$ cat config.mk
export PLATFORM = asap7
export DESIGN_NAME = conv_window_ctrl_flat
export DESIGN_NICKNAME = d
export VERILOG_FILES = /design/src/rtl/conv_pkg.sv /design/src/rtl/conv_window_ctrl_if.sv /design/src/rtl/conv_win_regs.sv /design/src/rtl/conv_window_ctrl.sv /design/src/flat_wrapper.sv
export SDC_FILE = /design/constraint.sdc
export NUM_CORES = 1
export LEC_CHECK = 0
export BUFFER_PORTS_ARGS = -buffer_cell BUFx2_ASAP7_75t_R
export CAP_MARGIN = 0
export CORE_MARGIN = 1.5
export CORE_UTILIZATION = 51
export CORNER = BC
export CTS_CLUSTER_SIZE = 20
export DETAILED_ROUTE_END_ITERATION = 16
export GPL_TIMING_DRIVEN = 0
export PLACE_DENSITY = 0.79
export SKIP_CTS_REPAIR_TIMING = 1
export SLEW_MARGIN = 0
export SYNTH_ARGS = -nofsm -noshare
export SYNTH_HDL_FRONTEND = slang
export SYNTH_SLANG_ARGS = --single-unit
export TNS_END_PERCENT = 20
$ cat constraint.sdc
# times in ps, capacitances in fF
create_clock -name clk -period 280 [get_ports clk]
set_input_delay 42 -clock clk [delete_from_list [all_inputs] [get_ports clk]]
set_output_delay 42 -clock clk [all_outputs]
set_load 3 [all_outputs]
$ cat src/rtl/conv_pkg.sv
// Shared definitions for the convolution window controller.
//   - default data/result widths
//   - controller state encoding
//   - window addressing and flattened-bus packing helpers
package conv_pkg;

  localparam int DATA_W_DEF = 8;
  localparam int ACC_W_DEF  = 25;
  localparam int WIN_N      = 16;   // 4x4 window / kernel entries

  typedef enum logic [2:0] {
    IDLE,
    FETCH,
    WAIT,
    CALC,
    OUT,
    DONE
  } state_t;

  // Row-major pixel address of window element k (k = i*4+j) for the output
  // position (r,c).  Evaluated in 32 bits so it cannot wrap before truncation.
  function automatic int unsigned win_addr(int unsigned r, int unsigned c,
                                           int unsigned k, int unsigned img_w);
    return (r + k / 4) * img_w + c + (k % 4);
  endfunction

  // LSB of element k inside a flattened 16-entry bus of w-bit elements.
  function automatic int win_lsb(int k, int w);
    return k * w;
  endfunction

endpackage

$ cat src/rtl/conv_window_ctrl_if.sv
// Result stream between the window controller (master) and the downstream
// sink (slave).  A result transfers on a clock edge where out_valid and
// out_ready are both high.
//   out_valid  master->slave  result available
//   out_ready  slave->master  sink accepts
//   out_data   master->slave  result value
//   out_row    master->slave  output row of out_data
//   out_col    master->slave  output column of out_data
interface conv_window_ctrl_if #(
  parameter int ACC_W = conv_pkg::ACC_W_DEF
);
  logic             out_valid;
  logic             out_ready;
  logic [ACC_W-1:0] out_data;
  logic [7:0]       out_row;
  logic [7:0]       out_col;

  modport master (output out_valid, out_data, out_row, out_col, input out_ready);
  modport slave  (input out_valid, out_data, out_row, out_col, output out_ready);
endinterface

$ cat src/rtl/conv_win_regs.sv
// 16-entry register file with one indexed write port and a flattened read bus.
// Used for both the pixel window and the kernel.
//   clk, rst_n  clock, async active-low reset (clears all entries)
//   wr_en       write strobe
//   wr_addr     entry index, row-major
//   wr_data     entry value
//   rd_bus      entry k at [k*DATA_W +: DATA_W]
module conv_win_regs
  import conv_pkg::*;
#(
  parameter int DATA_W = DATA_W_DEF
) (
  input  logic                    clk,
  input  logic                    rst_n,
  input  logic                    wr_en,
  input  logic [3:0]              wr_addr,
  input  logic [DATA_W-1:0]       wr_data,
  output logic [WIN_N*DATA_W-1:0] rd_bus
);

  logic [DATA_W-1:0] regs [WIN_N];

  always_ff @(posedge clk or negedge rst_n) begin
    if (!rst_n) begin
      for (int i = 0; i < WIN_N; i++) regs[i] <= '0;
    end else if (wr_en) begin
      regs[wr_addr] <= wr_data;
    end
  end

  for (genvar g = 0; g < WIN_N; g++) begin : g_pack
    assign rd_bus[win_lsb(g, DATA_W) +: DATA_W] = regs[g];
  end

endmodule

$ cat src/rtl/conv_window_ctrl.sv
// Sequencing controller for the 4x4 signed MAC convolution datapath.
// For every output position (row-major over an (IMG_H-3)x(IMG_W-3) grid) it
// reads the 16 window pixels from a single-port memory, lets the external
// combinational datapath compute over window x kernel, registers the result
// and offers it on a valid/ready stream.
//   clk, rst_n          clock, async active-low reset
//   start               begin a pass (IDLE only)
//   busy, done          status; done pulses once after the last transfer
//   k_wr_*              kernel write port (IDLE only)
//   mem_rd_*            feature-map read port, data returns one cycle later
//   dp_window/dp_kernel flattened operand buses to the datapath
//   dp_result           datapath result
//   out_if              result stream (master)
module conv_window_ctrl
  import conv_pkg::*;
#(
  parameter int DATA_W = DATA_W_DEF,
  parameter int ACC_W  = ACC_W_DEF,
  parameter int IMG_W  = 8,
  parameter int IMG_H  = 8,
  parameter int ADDR_W = 6
) (
  input  logic                    clk,
  input  logic                    rst_n,
  input  logic                    start,
  output logic                    busy,
  output logic                    done,
  input  logic                    k_wr_en,
  input  logic [3:0]              k_wr_addr,
  input  logic [DATA_W-1:0]       k_wr_data,
  output logic                    mem_rd_en,
  output logic [ADDR_W-1:0]       mem_rd_addr,
  input  logic [DATA_W-1:0]       mem_rd_data,
  output logic [WIN_N*DATA_W-1:0] dp_window,
  output logic [WIN_N*DATA_W-1:0] dp_kernel,
  input  logic [ACC_W-1:0]        dp_result,
  conv_window_ctrl_if.master      out_if
);

  localparam logic [7:0] LAST_ROW = 8'(IMG_H - 4);
  localparam logic [7:0] LAST_COL = 8'(IMG_W - 4);

  state_t     state;
  logic [3:0] fidx;        // window element whose address is on mem_rd_addr
  logic [7:0] row, col;    // current output position

  function automatic logic [ADDR_W-1:0] addr_of(logic [7:0] r, logic [7:0] c,
                                                int unsigned k);
    return ADDR_W'(win_addr(32'(r), 32'(c), k, IMG_W));
  endfunction

  // Next position in row-major order
  logic       last_pos;
  logic [7:0] nrow, ncol;
  assign last_pos = (row == LAST_ROW) && (col == LAST_COL);
  assign ncol     = (col == LAST_COL) ? 8'd0 : col + 8'd1;
  assign nrow     = (col == LAST_COL) ? row + 8'd1 : row;

  // Read data lags the address by one cycle: while element fidx is being
  // addressed, element fidx-1 is on mem_rd_data.  The last element lands
  // during WAIT.
  logic       win_we;
  logic [3:0] win_wa;
  assign win_we = ((state == FETCH) && (fidx != 4'd0)) || (state == WAIT);
  assign win_wa = (state == WAIT) ? 4'd15 : fidx - 4'd1;

  logic ker_we;
  assign ker_we = k_wr_en && (state == IDLE);

  conv_win_regs #(.DATA_W(DATA_W)) u_win (
    .clk     (clk),
    .rst_n   (rst_n),
    .wr_en   (win_we),
    .wr_addr (win_wa),
    .wr_data (mem_rd_data),
    .rd_bus  (dp_window)
  );

  conv_win_regs #(.DATA_W(DATA_W)) u_ker (
    .clk     (clk),
    .rst_n   (rst_n),
    .wr_en   (ker_we),
    .wr_addr (k_wr_addr),
    .wr_data (k_wr_data),
    .rd_bus  (dp_kernel)
  );

  always_ff @(posedge clk or negedge rst_n) begin
    if (!rst_n) begin
      state            <= IDLE;
      busy             <= 1'b0;
      done             <= 1'b0;
      mem_rd_en        <= 1'b0;
      mem_rd_addr      <= '0;
      fidx             <= '0;
      row              <= '0;
      col              <= '0;
      out_if.out_valid <= 1'b0;
      out_if.out_data  <= '0;
      out_if.out_row   <= '0;
      out_if.out_col   <= '0;
    end else begin
      done <= 1'b0;
      case (state)
        IDLE: if (start) begin
          state       <= FETCH;
          busy        <= 1'b1;
          row         <= '0;
          col         <= '0;
          fidx        <= '0;
          mem_rd_en   <= 1'b1;
          mem_rd_addr <= addr_of(8'd0, 8'd0, 0);
        end
        FETCH: begin
          if (fidx == 4'd15) begin
            state     <= WAIT;
            mem_rd_en <= 1'b0;
          end else begin
            fidx        <= fidx + 4'd1;
            mem_rd_addr <= addr_of(row, col, 32'(fidx) + 32'd1);
          end
        end
        WAIT: state <= CALC;
        CALC: begin
          out_if.out_data  <= dp_result;
          out_if.out_row   <= row;
          out_if.out_col   <= col;
          out_if.out_valid <= 1'b1;
          state            <= OUT;
        end
        OUT: if (out_if.out_ready) begin
          out_if.out_valid <= 1'b0;
          if (last_pos) begin
            state <= DONE;
            done  <= 1'b1;
          end else begin
            state       <= FETCH;
            row         <= nrow;
            col         <= ncol;
            fidx        <= '0;
            mem_rd_en   <= 1'b1;
            mem_rd_addr <= addr_of(nrow, ncol, 0);
          end
        end
        DONE: begin
          state <= IDLE;
          busy  <= 1'b0;
        end
        default: state <= IDLE;
      endcase
    end
  end

endmodule

$ cat src/flat_wrapper.sv
// flat-port wrapper written by rule: the top's interface ports become plain ports
module conv_window_ctrl_flat import conv_pkg::*;
#(
  parameter int DATA_W = DATA_W_DEF,
  parameter int ACC_W  = ACC_W_DEF,
  parameter int IMG_W  = 8,
  parameter int IMG_H  = 8,
  parameter int ADDR_W = 6
)
  (clk, rst_n, start, busy, done, k_wr_en, k_wr_addr, k_wr_data, mem_rd_en, mem_rd_addr, mem_rd_data, dp_window, dp_kernel, dp_result, out_if_out_valid, out_if_out_data, out_if_out_row, out_if_out_col, out_if_out_ready);
  conv_window_ctrl_if #(.ACC_W(ACC_W)) out_if_i ();
  input  logic clk;
  input  logic rst_n;
  input  logic start;
  output logic busy;
  output logic done;
  input  logic k_wr_en;
  input  logic [3:0] k_wr_addr;
  input  logic [DATA_W-1:0] k_wr_data;
  output logic mem_rd_en;
  output logic [ADDR_W-1:0] mem_rd_addr;
  input  logic [DATA_W-1:0] mem_rd_data;
  output logic [WIN_N*DATA_W-1:0] dp_window;
  output logic [WIN_N*DATA_W-1:0] dp_kernel;
  input  logic [ACC_W-1:0] dp_result;
  output wire logic [$bits(out_if_i.out_valid)-1:0] out_if_out_valid;
  output wire logic [$bits(out_if_i.out_data)-1:0] out_if_out_data;
  output wire logic [$bits(out_if_i.out_row)-1:0] out_if_out_row;
  output wire logic [$bits(out_if_i.out_col)-1:0] out_if_out_col;
  input wire logic [$bits(out_if_i.out_ready)-1:0] out_if_out_ready;
  assign out_if_out_valid = out_if_i.out_valid;
  assign out_if_out_data = out_if_i.out_data;
  assign out_if_out_row = out_if_i.out_row;
  assign out_if_out_col = out_if_i.out_col;
  assign out_if_i.out_ready = out_if_out_ready;
  conv_window_ctrl #(.DATA_W(DATA_W), .ACC_W(ACC_W), .IMG_W(IMG_W), .IMG_H(IMG_H), .ADDR_W(ADDR_W)) u_core (.clk(clk), .rst_n(rst_n), .start(start), .busy(busy), .done(done), .k_wr_en(k_wr_en), .k_wr_addr(k_wr_addr), .k_wr_data(k_wr_data), .mem_rd_en(mem_rd_en), .mem_rd_addr(mem_rd_addr), .mem_rd_data(mem_rd_data), .dp_window(dp_window), .dp_kernel(dp_kernel), .dp_result(dp_result), .out_if(out_if_i));
endmodule
==> results of run 1 <==
==> final cells by class <==
cell class                 instances  area [um^2]
timing repair buffer             447         33.5
fill                            2126          148
clock buffer                      63         9.93
sequential                       330          125
tap                              154         4.49
inverter                         336         14.7
clock inverter                     2        0.394
buffer                           100         8.00
tie                              330         14.4
multi-input combinational        810         76.9
==> per-layer routing <==
layer,share of wire [%],vias up,global-route usage (%),routed length (um)
M1,-,6148,-,-
M2,32,9332,25.7,1850
M3,49,1495,23.2,2890
M4,14,311,3.90,825
M5,4.7,0,3.38,275
M6,0,0,0,0
M7,0,-,0,0
==> power breakdown <==
part	total (uW)	switching (uW)	internal, uW	leakage (uW)
registers	3460	555	2900	0.0382
logic	4290	2310	1980	0.0904
clock network	1530	631	902	0.00866
==> layout by cell type, fill, tap and decap left out, types with 4 or more instances in the layout <==
master,synthesis,routed
DFFASRHQNx1,330,330
AND5x2,6,6
AO32x1,6,6
BUFx6f,3,4
INVx1,336,333
AND4x1,12,12
NAND2x1,42,42
BUFx3,19,24
AO21x1,278,278
OR3x1,16,16
XNOR2x2,9,9
OAI21x1,5,5
AO221x1,4,4
OA21x2,48,48
FAx1,5,5
AND3x1,28,28
BUFx4,0,5
OR2x2,7,7
TIEHIx1,1,330
AOI21x1,7,7
AOI22x1,4,4
NOR2x1,246,246
OA211x2,10,10
BUFx2,76,524
OR4x1,10,10
AND2x2,47,47
BUFx8,0,42
BUFx12,0,4
==> logic make-up after synthesis <==
logic type	synth area share (%)
buffers and inverters	10.0
and+or+nand+nor	17.3
AOI/OAI and AO/OA	15.6
DFF	55.7
xor gates and xnor gates	0.857
adders and majority gates	0.454
other	0.0195
==> worst register-to-register path, stage by stage, from the launching register on <==
cell and delay, ps:
DFFASRHQNx1 51, BUFx6f 20, XOR2x2 28, FAx1 21, OR2x2 22, FAx1 22
FAx1 19, XOR2x2 28, XNOR2x2 25, XNOR2x2 20, AND2x2 14, AO221x2 23
==> final timing paths <==
path | depth (start not counted) | slack (ps) | to | start
worst max-delay path | 11 | -25 | u_core.mem_rd_addr[5] | u_core.fidx[0]
worst min-delay path | 4 | 6 | u_core.u_win.rd_bus[125] | rst_n
worst max register to register | 11 | -25 | u_core.mem_rd_addr[5] | u_core.fidx[0]
worst min register to register | 1 | 39 | u_core.mem_rd_en | u_core.mem_rd_en
max in group asynchronous | 5 | 125 | u_core.u_ker.rd_bus[83] | rst_n
min in group clk | 4 | 7 | u_core.out_if.out_data[19] | dp_result[19]
==> state kept, by name, summed over array words and instances (netlist names), 6 cells and up <==
signal                  flops
u_core.out_if.out_row       8
u_core.row                  8
u_core.u_win.rd_bus       128
u_core.out_if.out_data     25
u_core.col                  8
u_core.out_if.out_col       8
u_core.mem_rd_addr          6
u_core.u_ker.rd_bus       128
==> through the flow <==
step	utilization [%]	setup WS (ps)	TNS (ps)	instance area (um^2)
after global placement	61.8	-202	-54201	269
after CTS	64.4	-44.4	-44.4	281
after detailed placement	62.1	-42.8	-42.8	270
after global routing	66.0	-32.4	-32.4	287
after floorplan	-	-31.4	-31.4	239
final	66.0	-25.2	-25.2	287
==> synthesized netlist by cell type <==
library cell | n | area share (%)
FAx1 | 5 | 0.45
INVx1 | 336 | 6.5
OR4x1 | 10 | 0.45
AO31x2 | 1 | 0.10
NAND2x1 | 42 | 1.6
TIEHIx1 | 1 | 0.019
AOI211x1 | 3 | 0.23
OR3x1 | 16 | 0.62
OAI22x1 | 3 | 0.19
AND5x2 | 6 | 0.78
AND5x1 | 3 | 0.16
AOI22x1 | 4 | 0.26
XOR2x2 | 3 | 0.21
DFFASRHQNx1 | 330 | 56
BUFx2 | 76 | 2.5
AO221x1 | 4 | 0.26
BUFx4f | 2 | 0.10
AND2x2 | 47 | 1.8
BUFx6f | 3 | 0.19
AND4x1 | 12 | 0.55
NOR2x1 | 246 | 9.6
AO21x1 | 278 | 11
OR2x2 | 7 | 0.27
NAND3x1 | 1 | 0.071
AND3x1 | 28 | 1.1
OR5x1 | 3 | 0.16
BUFx3 | 19 | 0.74
AOI21x1 | 7 | 0.36
OAI21x1 | 5 | 0.26
OA21x2 | 48 | 2.2
XNOR2x2 | 9 | 0.64
AO221x2 | 1 | 0.071
OA211x2 | 10 | 0.52
NAND2x2 | 1 | 0.065
AND2x4 | 1 | 0.065
AO32x1 | 6 | 0.31
==> results.txt, run 1 <==
status = complete, but fails checks
failing checks = setup timing
Max stage delay on crit path = 51 ps
critical path's top delay family = XOR/XNOR gates
Die X = 24.0 um
Total Routed Length = 5850 um
H-tree Lvls = 2
critical path's slowest cell = DFFASRHQNx1
Slew @ Worst Pin = 276 ps
Critical Path Fanout Max = 6
DR vias = 17286
Die Y = 24.0 um
global-route wire length before repair = 8510 um
CTS Sinks = 330
fin cells = 2572
nets@finish = 2449
Arr. time, crit path = 367 ps
Initial Utilization = 51.6%
Avg Cell Area, Syn = 0.142 um^2
HP Class = primary input to asynchronous set/reset pin
Worst Setup End Kind = flop
Yosys Warn Count = 1
DRT iter0 DRCs = 440
TritonCTS clock tree = done
min Tclk post-route = 305 ps
post-synthesis register bit count = 330
Pleak = 0.137 uW
Setup violations, final = 1
antenna diode count = 0
ratio of cells with drive above 1 in the final layout = 31.0%
library cells used by synthesis = 36
largest net degree at the start of global routing = 104
clock root cell = BUFx4
area of the mapped netlist = 225 um^2
Relative slew margins = 13.9%
post-DR wirelength/cell = 2.27 um
Clock transition at path regs = 13 ps
Tot GR Track Use = 11.4%
dpl cells = 2417
total grt overflow = 0
setup ws final = -25.2 ps
clock latency on the worst-skew pair = 74 ps
row count = 77
part of the Yosys area used for sequential elements = 55.7%
Clock Skew = 5.51 ps
post-route ant nets = 0
Startpoint Class = flop
fmax = 3280 MHz
Core Box Area = 436 um^2
crit path kind = flop to flop
Final Slew Violations = 0
drt pass-1 iters = 4
most used cell, CP = FAx1
Mapped Cells = 1577
I/O pin cnt = 357
DRC viols = 0
Port Buffers = 354
cts bufs inserted = 39
pwr dens = 32300 nW/um^2
DIE AREA = 575 um^2
period utilization = 109%
vias in the first global route = 15105
worst path cell trace = BUFx6f > XOR2x2 > FAx1 > OR2x2 > FAx1 > FAx1 > XOR2x2 > XNOR2x2 > XNOR2x2 > AND2x2 > AO221x2
Max VDD drop = 12400 uV
GP Congestion = 0.590
Crit path buffers/inverters = 1
Hold WS = 6.17 ps
Detailed Place HPWL = 4190 um
CTS max path bufs = 3
Worst Path Required = 342 ps
Pwr Total = 9280 uW
max_cap viols = 0
DR vias/cell = 6.72
unrepaired setup endpoints after global routing = true
final hold vios = 0
Synth-to-Final Area Change = 28.0%
No activity file was read; power rests on OpenSTA's default activity.
==> run 2, diff against run 1 <==
==> constraint.sdc (replaced) <==
# times in ps, capacitances in fF
create_clock -name clk -period 280 [get_ports clk]
set_input_delay 56 -clock clk [delete_from_list [all_inputs] [get_ports clk]]
set_output_delay 56 -clock clk [all_outputs]
set_load 3 [all_outputs]
==> results.txt, run 2 (synthesis results as in run 1) <==
setup ws final = -25.1 ps
max_cap viols = 0
vias in the first global route = 15105
Critical Path Fanout Max = 10
Setup violations, final = 1
Tot GR Track Use = 11.4%
Pwr Total = 9240 uW
clock root cell = BUFx4
I/O pin cnt = 357
Worst R2R Start = u_core.fidx[1]
DRT M2 WL = 1830 um
period utilization = 109%
Pleak = 0.134 uW
pwr dens = 32700 nW/um^2
Die Y = 24.0 um
Clock transition at path regs = 12 ps
clock latency on the worst-skew pair = 74 ps
Worst Path Required = 340 ps
final hold vios = 0
GP Congestion = 0.590
Detailed Place HPWL = 4190 um
TritonCTS clock tree = done
min Tclk post-route = 305 ps
failing checks = slew limit, setup timing
Top Layer Used = M5
fmax = 3280 MHz
M3 Wirelength = 2760 um
CTS max path bufs = 3
H-tree Lvls = 2
Die X = 24.0 um
most used cell, CP = FAx1
Arr. time, crit path = 365 ps
antenna diode count = 0
min-delay src = k_wr_data[1]
crit path kind = flop to flop
DR vias/cell = 6.72
fin cells = 2505
Core Box Area = 436 um^2
drt pass-1 iters = 4
worst path cell trace = BUFx4f > XOR2x2 > FAx1 > OR2x2 > FAx1 > FAx1 > XOR2x2 > XNOR2x2 > XNOR2x2 > AND2x2 > AO221x2
critical path's slowest cell = DFFASRHQNx1
Max stage delay on crit path = 45 ps
ratio of cells with drive above 1 in the final layout = 29.0%
Synth-to-Final Area Change = 25.8%
most common cell after layout, fill and taps aside = BUFx2
placed cell area = 270 um^2
post-DR wirelength/cell = 2.25 um
Port Buffers = 354
total grt overflow = 0
Max VDD drop = 12300 uV
Relative slew margins = -8.21%
Initial Utilization = 51.6%
M4 routed WL = 777 um
Final Slew Violations = 59
DIE AREA = 575 um^2
dpl cells = 2417
DRC viols = 0
Startpoint Class = flop
cts bufs inserted = 39
nets@finish = 2382
global-route wire length before repair = 8510 um
crit path from = u_core.fidx[1]
HP Class = primary input to flop
most frequent cells in the layout = BUFx2, INVx1, DFFASRHQNx1, TIEHIx1, AO21x1
Clock Skew = 5.03 ps
Slew @ Worst Pin = 346 ps
post-route ant nets = 0
post-layout instance area = 283 um^2
Total Routed Length = 5630 um
DRT iter0 DRCs = 418
row count = 77
largest net degree at the start of global routing = 104
Worst Setup End Kind = flop
DR vias = 16840
final core occ = 64.9%
unrepaired setup endpoints after global routing = true
CTS Sinks = 330
status = complete, but fails checks
run 2: final cells by class:
cell class | count | area [um^2]
buffer | 100 | 8.00
clock buffer | 63 | 9.93
clock inverter | 2 | 0.394
fill | 2169 | 153
inverter | 336 | 14.7
multi-input combinational | 810 | 76.9
sequential | 330 | 125
tap | 154 | 4.49
tie | 330 | 14.4
timing repair buffer | 380 | 28.6
run 2: critical path: cells and delay by family, from the launching register on:
kind                     cells  cell delay [ps]
XOR/XNOR                     4              103
AO/OA/AOI/OAI                1               23
buffers and inverters        1               23
AND/OR/NAND/NOR              2               36
adder cells (fa/ha/maj)      3               61
flip-flops                   1               45
run 2: worst paths after layout:
path	cells past startpoint	to	slack, ps
worst min register to register	1	u_core.mem_rd_en	39
worst max-delay path	11	u_core.mem_rd_addr[5]	-25
worst min-delay path	2	u_core.u_ker.rd_bus[73]	6
min in group asynchronous	3	u_core.col[3]	13
max in group asynchronous	5	u_core.u_ker.rd_bus[83]	70
worst max register to register	11	u_core.mem_rd_addr[5]	-25
run 2: per-layer routing:
metal / vias up / track usage, %
M6: 0 / 0
M3: 1426 / 23.2
M1: 6014 / -
M7: - / 0
M5: 0 / 3.38
M2: 9090 / 25.7
M4: 310 / 3.90
run 2: power breakdown:
group          total, uW  internal [uW]  switching, uW
combinational       4250           1970           2290
sequential          3460           2900            552
clock               1530            902            627
run 2: per-stage QoR:
stage          setup WS [ps]  setup TNS, ps  hold WS, ps
5_1_grt                -32.4          -32.4       0.0782
6_report               -25.1          -25.1         5.74
3_5_place_dp           -42.8          -42.8         38.9
4_1_cts                -44.4          -44.4        -21.4
2_1_floorplan          -31.4          -31.4         37.2
3_3_place_gp            -216         -58821         38.5
==> run 3, diff against run 2 <==
CORE_MARGIN = 1   (was 1.5)
CORE_UTILIZATION = 55   (was 51)
PLACE_DENSITY = 0.81   (was 0.79)
clock period = 350 ps   (was 280 ps; I/O delays follow)
==> results.txt, run 3 (synthesis results as in run 1) <==
DRC viols = 0
Slew @ Worst Pin = 296 ps
DRT iter0 DRCs = 411
Net Sw Frac = 37.4%
HP Class = primary input to asynchronous set/reset pin
Final Slew Violations = 0
Die X = 22.2 um
drt pass-1 iters = 4
Worst Path Required = 411 ps
ratio of cells with drive above 1 in the final layout = 28.2%
Setup violations, final = 0
most common cell after layout, fill and taps aside = BUFx2
Max VDD drop = 8090 uV
DIE AREA = 493 um^2
Worst R2R Start = u_core.fidx[0]
R2R setup slack = 15 ps
total grt overflow = 0
fmax = 2990 MHz
Total Routed Length = 5430 um
H-tree Lvls = 2
fin cells = 2477
clock share of power = 16.9%
TritonCTS clock tree = done
most frequent cells in the layout = BUFx2, INVx1, DFFASRHQNx1, TIEHIx1, AO21x1
post-route ant nets = 0
Core Box Area = 402 um^2
Clock transition at path regs = 12 ps
Critical Path Fanout Max = 10
Tot GR Track Use = 13.0%
RR Endpoint = u_core.mem_rd_addr[5]
Relative slew margins = 7.41%
dpl cells = 2410
Clock Skew = 6.50 ps
post-DR wirelength/cell = 2.19 um
antenna diode count = 0
Die Y = 22.2 um
Synth-to-Final Area Change = 24.9%
final core occ = 69.7%
unrepaired setup endpoints after global routing = false
max_cap viols = 0
status = finished, final reports clean
setup_tns = 0 ps
Int Pwr = 4620 uW
Arr. time, crit path = 395 ps
Detailed Place HPWL = 4020 um
crit path to = u_core.mem_rd_addr[5]
Initial Utilization = 55.8%
GP Congestion = 0.604
Pleak = 0.133 uW
I/O pin cnt = 357
nets@finish = 2358
Hold WS = 9.52 ps
crit path kind = flop to flop
row count = 74
Comb pwr share = 45.6%
min Tclk post-route = 335 ps
vias in the first global route = 15132
clock root cell = BUFx4
largest net degree at the start of global routing = 131
Worst Setup End Kind = flop
clock latency on the worst-skew pair = 75 ps
DR vias/cell = 6.76
Startpoint Class = flop
DP Worst Slack = 18.2 ps
worst r2r path cells = 11
global-route wire length before repair = 8150 um
crit path from = u_core.fidx[0]
setup ws final = 15.3 ps
Port Buffers = 354
Sw Pwr = 2760 uW
sequential share of power = 37.5%
CTS Sinks = 330
DR vias = 16754
period utilization = 95.6%
CTS max path bufs = 3
cts bufs inserted = 38
final hold vios = 0
pwr dens = 26300 nW/um^2
## run 3: changes by cell type in the layout (fill, tap and decap cells not counted)
cell          previous run  this run
BUFx2                  457       438
INVx3                    1         2
CKINVDCx5p33             1         0
INVx1                  333       336
BUFx16f                  3         1
BUFx3                   24        19
BUFx4f                   3         2
BUFx8                   42        48
INVx2                    3         0
BUFx6f                   4         3
## run 3: worst max-delay path: stages (launching register included)
cell	delay, ps
DFFASRHQNx1	57
BUFx2	33
OR3x1	29
XNOR2x2	24
FAx1	29
INVx1	14
FAx1	22
XOR2x2	31
XNOR2x2	25
XNOR2x2	20
AND2x2	14
AO221x2	22
## run 3: layer usage
layer / global-route usage [%] / share of wire (%) / routed length, um
M7: 0 / 0 / 0
M6: 0 / 0 / 0
M5: 3.76 / 5.3 / 287
M4: 3.97 / 14 / 779
M3: 26.6 / 49 / 2650
M2: 29.7 / 31 / 1710
## run 3: cell type report
type | instances | area, um^2
buffer | 100 | 7.87
clock buffer | 64 | 10.2
timing repair buffer | 357 | 26.7
multi-input combinational | 810 | 76.9
fill | 2127 | 122
tie | 330 | 14.4
clock inverter | 2 | 0.146
inverter | 336 | 14.7
tap | 148 | 4.32
sequential | 330 | 125
## run 3: worst min-delay path by stage
stage	depth (start not counted)	to	slack [ps]	from
6_report	2	u_core.u_win.rd_bus[14]	10	rst_n
4_1_cts	1	u_core.u_win.rd_bus[14]	5	rst_n
2_1_floorplan	1	u_core.mem_rd_en	37	u_core.mem_rd_en
3_5_place_dp	1	u_core.mem_rd_en	39	u_core.mem_rd_en
5_1_grt	2	u_core.u_win.rd_bus[23]	6	rst_n
3_3_place_gp	1	u_core.mem_rd_en	38	u_core.mem_rd_en
## run 3: power groups by stage
stage | Combinational [uW] | Clock (uW) | Sequential, uW
after CTS | 3370 | 1250 | 2760
after detailed placement | 3360 | 0 | 2790
after global placement | 3320 | 0 | 2810
after floorplan | 2370 | 0 | 2730
final | 3370 | 1250 | 2770
after global routing | 3500 | 1290 | 2800
## run 3: metrics by stage
stage / cell area [um^2] / power (uW)
2_1_floorplan: 239 / 5090
3_3_place_gp: 269 / 6130
3_5_place_dp: 270 / 6150
4_1_cts: 280 / 7390
5_1_grt: 280 / 7590
6_report: 280 / 7380
